`config.mk`:
```
export PLATFORM = asap7
export DESIGN_NAME = ram_port_arbiter
export DESIGN_NICKNAME = d
export VERILOG_FILES = /design/src/rtl/ram_port_arbiter.sv
export SDC_FILE = /design/constraint.sdc
export NUM_CORES = 1
export LEC_CHECK = 0
export BUFFER_PORTS_ARGS = -buffer_cell BUFx2_ASAP7_75t_R
export CORE_MARGIN = 1
export CORE_UTILIZATION = 40
export CORNER = WC
export CTS_BUF_LIST = BUFx2_ASAP7_75t_R
export DETAILED_ROUTE_END_ITERATION = 10
export HOLD_SLACK_MARGIN = 3.0
export PLACE_DENSITY = 0.74
export REMOVE_ABC_BUFFERS = 1
export SLEW_MARGIN = 20
export SYNTH_ARGS = -nofsm -noshare
export SYNTH_HDL_FRONTEND = slang
export SYNTH_SLANG_ARGS = --single-unit
export TNS_END_PERCENT = 30
```
`constraint.sdc`:
```
# times in ps, capacitances in fF
create_clock -name clk -period 440 [get_ports clk]
set_clock_uncertainty 5 [all_clocks]
set_input_delay 132 -clock clk [delete_from_list [all_inputs] [get_ports clk]]
set_output_delay 132 -clock clk [all_outputs]
set_load 2 [all_outputs]
```
`src/rtl/ram_port_arbiter.sv`:
```
// Round-robin arbiter sharing one synchronous-read RAM port between two requesters.
// Each grant runs a fixed IDLE -> ISSUE -> CAPTURE -> ACK sequence.
module ram_port_arbiter #(
    parameter int DATA_WIDTH = 16,
    parameter int ADDR_WIDTH = 10
) (
    input  logic                  clk,
    input  logic                  rst_n,
    input  logic                  req0,
    input  logic                  req1,
    input  logic                  we0,
    input  logic                  we1,
    input  logic [ADDR_WIDTH-1:0] addr0,
    input  logic [ADDR_WIDTH-1:0] addr1,
    input  logic [DATA_WIDTH-1:0] wdata0,
    input  logic [DATA_WIDTH-1:0] wdata1,
    output logic                  ack0,
    output logic                  ack1,
    output logic [DATA_WIDTH-1:0] rdata0,
    output logic [DATA_WIDTH-1:0] rdata1,
    output logic [ADDR_WIDTH-1:0] ram_addr,
    output logic [DATA_WIDTH-1:0] ram_data,
    output logic                  ram_we,
    input  logic [DATA_WIDTH-1:0] ram_q,
    output logic                  busy,
    output logic                  owner
);

    typedef enum logic [1:0] {
        S_IDLE    = 2'b00,
        S_ISSUE   = 2'b01,
        S_CAPTURE = 2'b10,
        S_ACK     = 2'b11
    } state_t;

    state_t                state_r;
    state_t                state_next_s;
    logic                  grant_s;
    logic                  winner_s;
    logic                  sel_we_s;
    logic [ADDR_WIDTH-1:0] sel_addr_s;
    logic [DATA_WIDTH-1:0] sel_wdata_s;

    logic                  owner_r;
    logic                  last_grant_r;
    logic                  op_we_r;
    logic                  ram_we_r;
    logic [ADDR_WIDTH-1:0] ram_addr_r;
    logic [DATA_WIDTH-1:0] ram_data_r;
    logic                  ack0_r;
    logic                  ack1_r;
    logic [DATA_WIDTH-1:0] rdata0_r;
    logic [DATA_WIDTH-1:0] rdata1_r;
    logic                  busy_r;

    // Next-state sequencing and round-robin winner selection
    always_comb begin
        state_next_s = state_r;
        grant_s      = 1'b0;
        winner_s     = owner_r;
        case (state_r)
            S_IDLE: begin
                if (req0 || req1) begin
                    grant_s      = 1'b1;
                    state_next_s = S_ISSUE;
                    if (req0 && req1) begin
                        winner_s = ~last_grant_r;
                    end else if (req1) begin
                        winner_s = 1'b1;
                    end else begin
                        winner_s = 1'b0;
                    end
                end else begin
                    state_next_s = S_IDLE;
                end
            end
            S_ISSUE:   state_next_s = S_CAPTURE;
            S_CAPTURE: state_next_s = S_ACK;
            S_ACK:     state_next_s = S_IDLE;
            default:   state_next_s = S_IDLE;
        endcase
    end

    // Route the winning requester's command fields
    always_comb begin
        if (winner_s) begin
            sel_we_s    = we1;
            sel_addr_s  = addr1;
            sel_wdata_s = wdata1;
        end else begin
            sel_we_s    = we0;
            sel_addr_s  = addr0;
            sel_wdata_s = wdata0;
        end
    end

    // State register
    always_ff @(posedge clk or negedge rst_n) begin
        if (!rst_n) begin
            state_r <= S_IDLE;
        end else begin
            state_r <= state_next_s;
        end
    end

    // Grant bookkeeping and RAM command latch; ram_we lives only for the ISSUE cycle
    always_ff @(posedge clk or negedge rst_n) begin
        if (!rst_n) begin
            owner_r      <= 1'b0;
            last_grant_r <= 1'b1;
            op_we_r      <= 1'b0;
            ram_we_r     <= 1'b0;
            ram_addr_r   <= {ADDR_WIDTH{1'b0}};
            ram_data_r   <= {DATA_WIDTH{1'b0}};
        end else begin
            ram_we_r <= grant_s & sel_we_s;
            if (grant_s) begin
                owner_r      <= winner_s;
                last_grant_r <= winner_s;
                op_we_r      <= sel_we_s;
                ram_addr_r   <= sel_addr_s;
                ram_data_r   <= sel_wdata_s;
            end
        end
    end

    // Completion pulse, read capture and busy flag
    always_ff @(posedge clk or negedge rst_n) begin
        if (!rst_n) begin
            ack0_r   <= 1'b0;
            ack1_r   <= 1'b0;
            rdata0_r <= {DATA_WIDTH{1'b0}};
            rdata1_r <= {DATA_WIDTH{1'b0}};
            busy_r   <= 1'b0;
        end else begin
            ack0_r <= (state_r == S_CAPTURE) && (owner_r == 1'b0);
            ack1_r <= (state_r == S_CAPTURE) && (owner_r == 1'b1);
            busy_r <= (state_next_s != S_IDLE);
            if ((state_r == S_CAPTURE) && !op_we_r) begin
                if (owner_r) begin
                    rdata1_r <= ram_q;
                end else begin
                    rdata0_r <= ram_q;
                end
            end
        end
    end

    assign ack0     = ack0_r;
    assign ack1     = ack1_r;
    assign rdata0   = rdata0_r;
    assign rdata1   = rdata1_r;
    assign ram_addr = ram_addr_r;
    assign ram_data = ram_data_r;
    assign ram_we   = ram_we_r;
    assign busy     = busy_r;
    assign owner    = owner_r;

endmodule

```
==> impl_metrics.csv <==
group,metric,value,unit
status,status,"finished clean",
grt,grt_max_degree,33,
final_layout,fill_cells,594,
power_and_ir_drop,vdd_ir_drop_max,0.00551,V
setup_path,cp_slowest_stage_delay,121,ps
clocking,cts_root_buffer,"BUFx2",
synth,synthesis.area,48.6,um^2
power_and_ir_drop,power.leakage,537,nW
floorplanning,initial_core_util,0.410,
sta,worstMarginPinSlew,164,ps
routing,wire_per_inst,1.63,um
power_and_ir_drop,power_density,11700,mW/mm^2
clocking,cts.sinks,67,
min_path,holdCritPathClass,"in -> async",
routing,vias,3560,
setup_path,crit_fanout,4,
final_layout,multi_input_area,15.5,um^2
synth,ys_seq_elements,67,
final_layout,drive_gt1_frac,0.412,
setup_path,critical_path_buf_inv_count,2,
routing,drtAntennaViolNets,0,
synth,netlist.top_cell.by_area,"DFFASRHQNx1",
clocking,insertion_delay,95,ps
final_layout,num_antenna_cells,0,
place,placed_area,60.1,um^2
final_layout,final_area,61.5,um^2
routing,wl,992,um
clocking,h-tree-depth,3,
synth,synthCells,341,
synth,ys_warn_count,1,
sta,drv_slew,0,
synth,synthDominantCellAreaShare,0.523,
routing,avgViaCountPerCell,5.86,
grt,grt_usage,0.0741,
sta,max-slew-margin-rel,0.488,
place,globalplace.congestion,0.568,
synth,syn_area_per_cell,0.143,um^2
place,dp_hpwl,772,um
grt,grt_pass1_wl,1.64,mm
final_layout,layout.area.seq,25.4,um^2
sta,setup_viol,0,
floorplanning,die_area,170,um^2
sta,hold_viol,0,
floorplanning,rows,40,
grt,grt_pass1_vias,3467,
setup_path,required,303,ps
floorplanning,dieWidth,13.0,um
grt,overflow,0,
flow_run,cap_viol_max_count,0,
setup_path,start_kind,"flop",
routing,first_pass_iters,3,
sta,grt_setup_unrepaired,"false",
synth,synth.distinct_cells,21,
final_layout,nets,596,
setup_path,cp-end-kind,"primary output",
final_layout,area.growth.synth_to_final,26.5,%
setup_path,crit_start,"owner$_DFFE_PN0P_",
final_layout,layout_common_cells,"BUFx2 (147), DFFASRHQNx1 (67), TIEHIx1 (67), INVx1 (66), OR3x1 (52)",
setup_path,regToRegStartpoint,"owner$_DFFE_PN0P_",
final_layout,final_common_cell,"BUFx2",
sta,min_period,416,ps
floorplanning,die_h,13.0,um
floorplanning,ios,137,
sta,min_period_over_period,0.945,
setup_path,crit_chain,"INVx2, BUFx2",
clocking,cts-buffers-inserted,9,
power_and_ir_drop,finalPower,720,uW
synth,synth_top_cells_by_area,"DFFASRHQNx1 (52%), OR3x1 (9.4%), OA211x2 (6.5%)",
place,port-buffer-count,136,
routing,dr.first_iter.drc_count,91,
setup_path,critPathKind,"reg -> out",
setup_path,worstPathArrival,279,ps
setup_path,critPathTopFamily,"flip-flops",
clocking,path_clk_slew,59,ps
clocking,clk_path_buf_depth,2,
routing,drc_errors,0,
clocking,cts_tree,"done",
sta,fmax,2410,MHz
synth,ys_seq_area_frac,0.523,
setup_path,slowest_stage,"DFFASRHQNx1",
floorplanning,coreArea,118,um^2
timing repair:
item,in CTS,in global routing
setup buffers,0,2
setup endpoints to repair,0,1
hold buffers,0,0
gates resized for setup,0,1
final cells by class:
type | instances | share of cell area
Multi-Input combinational cell | 162 | 0.251
Clock buffer | 9 | 0.0107
Inverter | 67 | 0.0479
Timing Repair Buffer | 148 | 0.182
Sequential cell | 67 | 0.413
Tap cell | 80 | 0.0380
Tie cell | 67 | 0.0477
Clock inverter | 7 | 0.00878
path summary, 6_finish.rpt:
path                                             to  slack (ps)  cells past startpoint
max                                           owner          24                      2
min                          rdata1[11]$_DFFE_PN0P_          39                      1
max reg2reg                  rdata1[10]$_DFFE_PN0P_          29                      5
min reg2reg                last_grant_r$_DFFE_PN1P_          92                      1
max in group asynchronous    rdata0[12]$_DFFE_PN0P_         245                      2
min in group clk              rdata0[1]$_DFFE_PN0P_          57                      2
synth_stat cells (all sizes together):
| cell | n |
|---|---|
| AND2 | 2 |
| AND3 | 3 |
| AND4 | 1 |
| AO21 | 19 |
| BUF | 44 |
| DFFASRHQN | 67 |
| INV | 67 |
| NAND2 | 17 |
| NOR2 | 16 |
| OA21 | 19 |
| OA211 | 27 |
| OAI21 | 3 |
| OR2 | 1 |
| OR3 | 52 |
| OR4 | 1 |
| TIEHI | 1 |
| XOR2 | 1 |
metal layers:
layer	routed length, um	global-route usage	vias to the layer above
M1	-	-	1363
M2	369	0.172	1833
M3	404	0.125	318
M4	183	0.0514	46
M5	34	0.0225	0
M6	0	0	0
M7	0	0	-
kinds of logic (layout without fill, tap and decap cells):
logic type / after synthesis / count (layout) / share of synthesized area
xor+xnor: 1 / 1 / 0.00330
other cells: 1 / 67 / 0.000900
simple gates: 93 / 93 / 0.169
buf+inv: 111 / 231 / 0.158
compound gates: 68 / 68 / 0.146
flops: 67 / 67 / 0.523
registers in the layout, indices dropped and copies added, names as in the netlist:
register and cells:
op_we_r 1, state_r 2, ack0 1, ram_addr 10, rdata1 16, ram_data 16, rdata0 16, ack1 1
busy 1, ram_we 1, owner 1, last_grant_r 1
per-stage QoR:
stage,hold WS (ps),worst slack (ps),std cells,setup TNS [ps],utilization
3_5_place_dp,93.6,9.27,589,0,0.508
2_1_floorplan,84.2,-27.2,363,-721,-
5_1_grt,31.0,7.80,607,0,0.519
6_report,38.7,24.2,607,0,0.519
3_3_place_gp,93.5,14.2,589,0,0.508
4_1_cts,38.0,9.17,605,0,0.518
power breakdown:
part           switching (mW)  internal (mW)  leakage [nW]
Combinational           0.177          0.186           353
Clock                  0.0513         0.0218          16.6
Sequential             0.0387          0.246           167
Total                   0.267          0.453           537
Note: power is estimated with default switching activity, not from simulation.
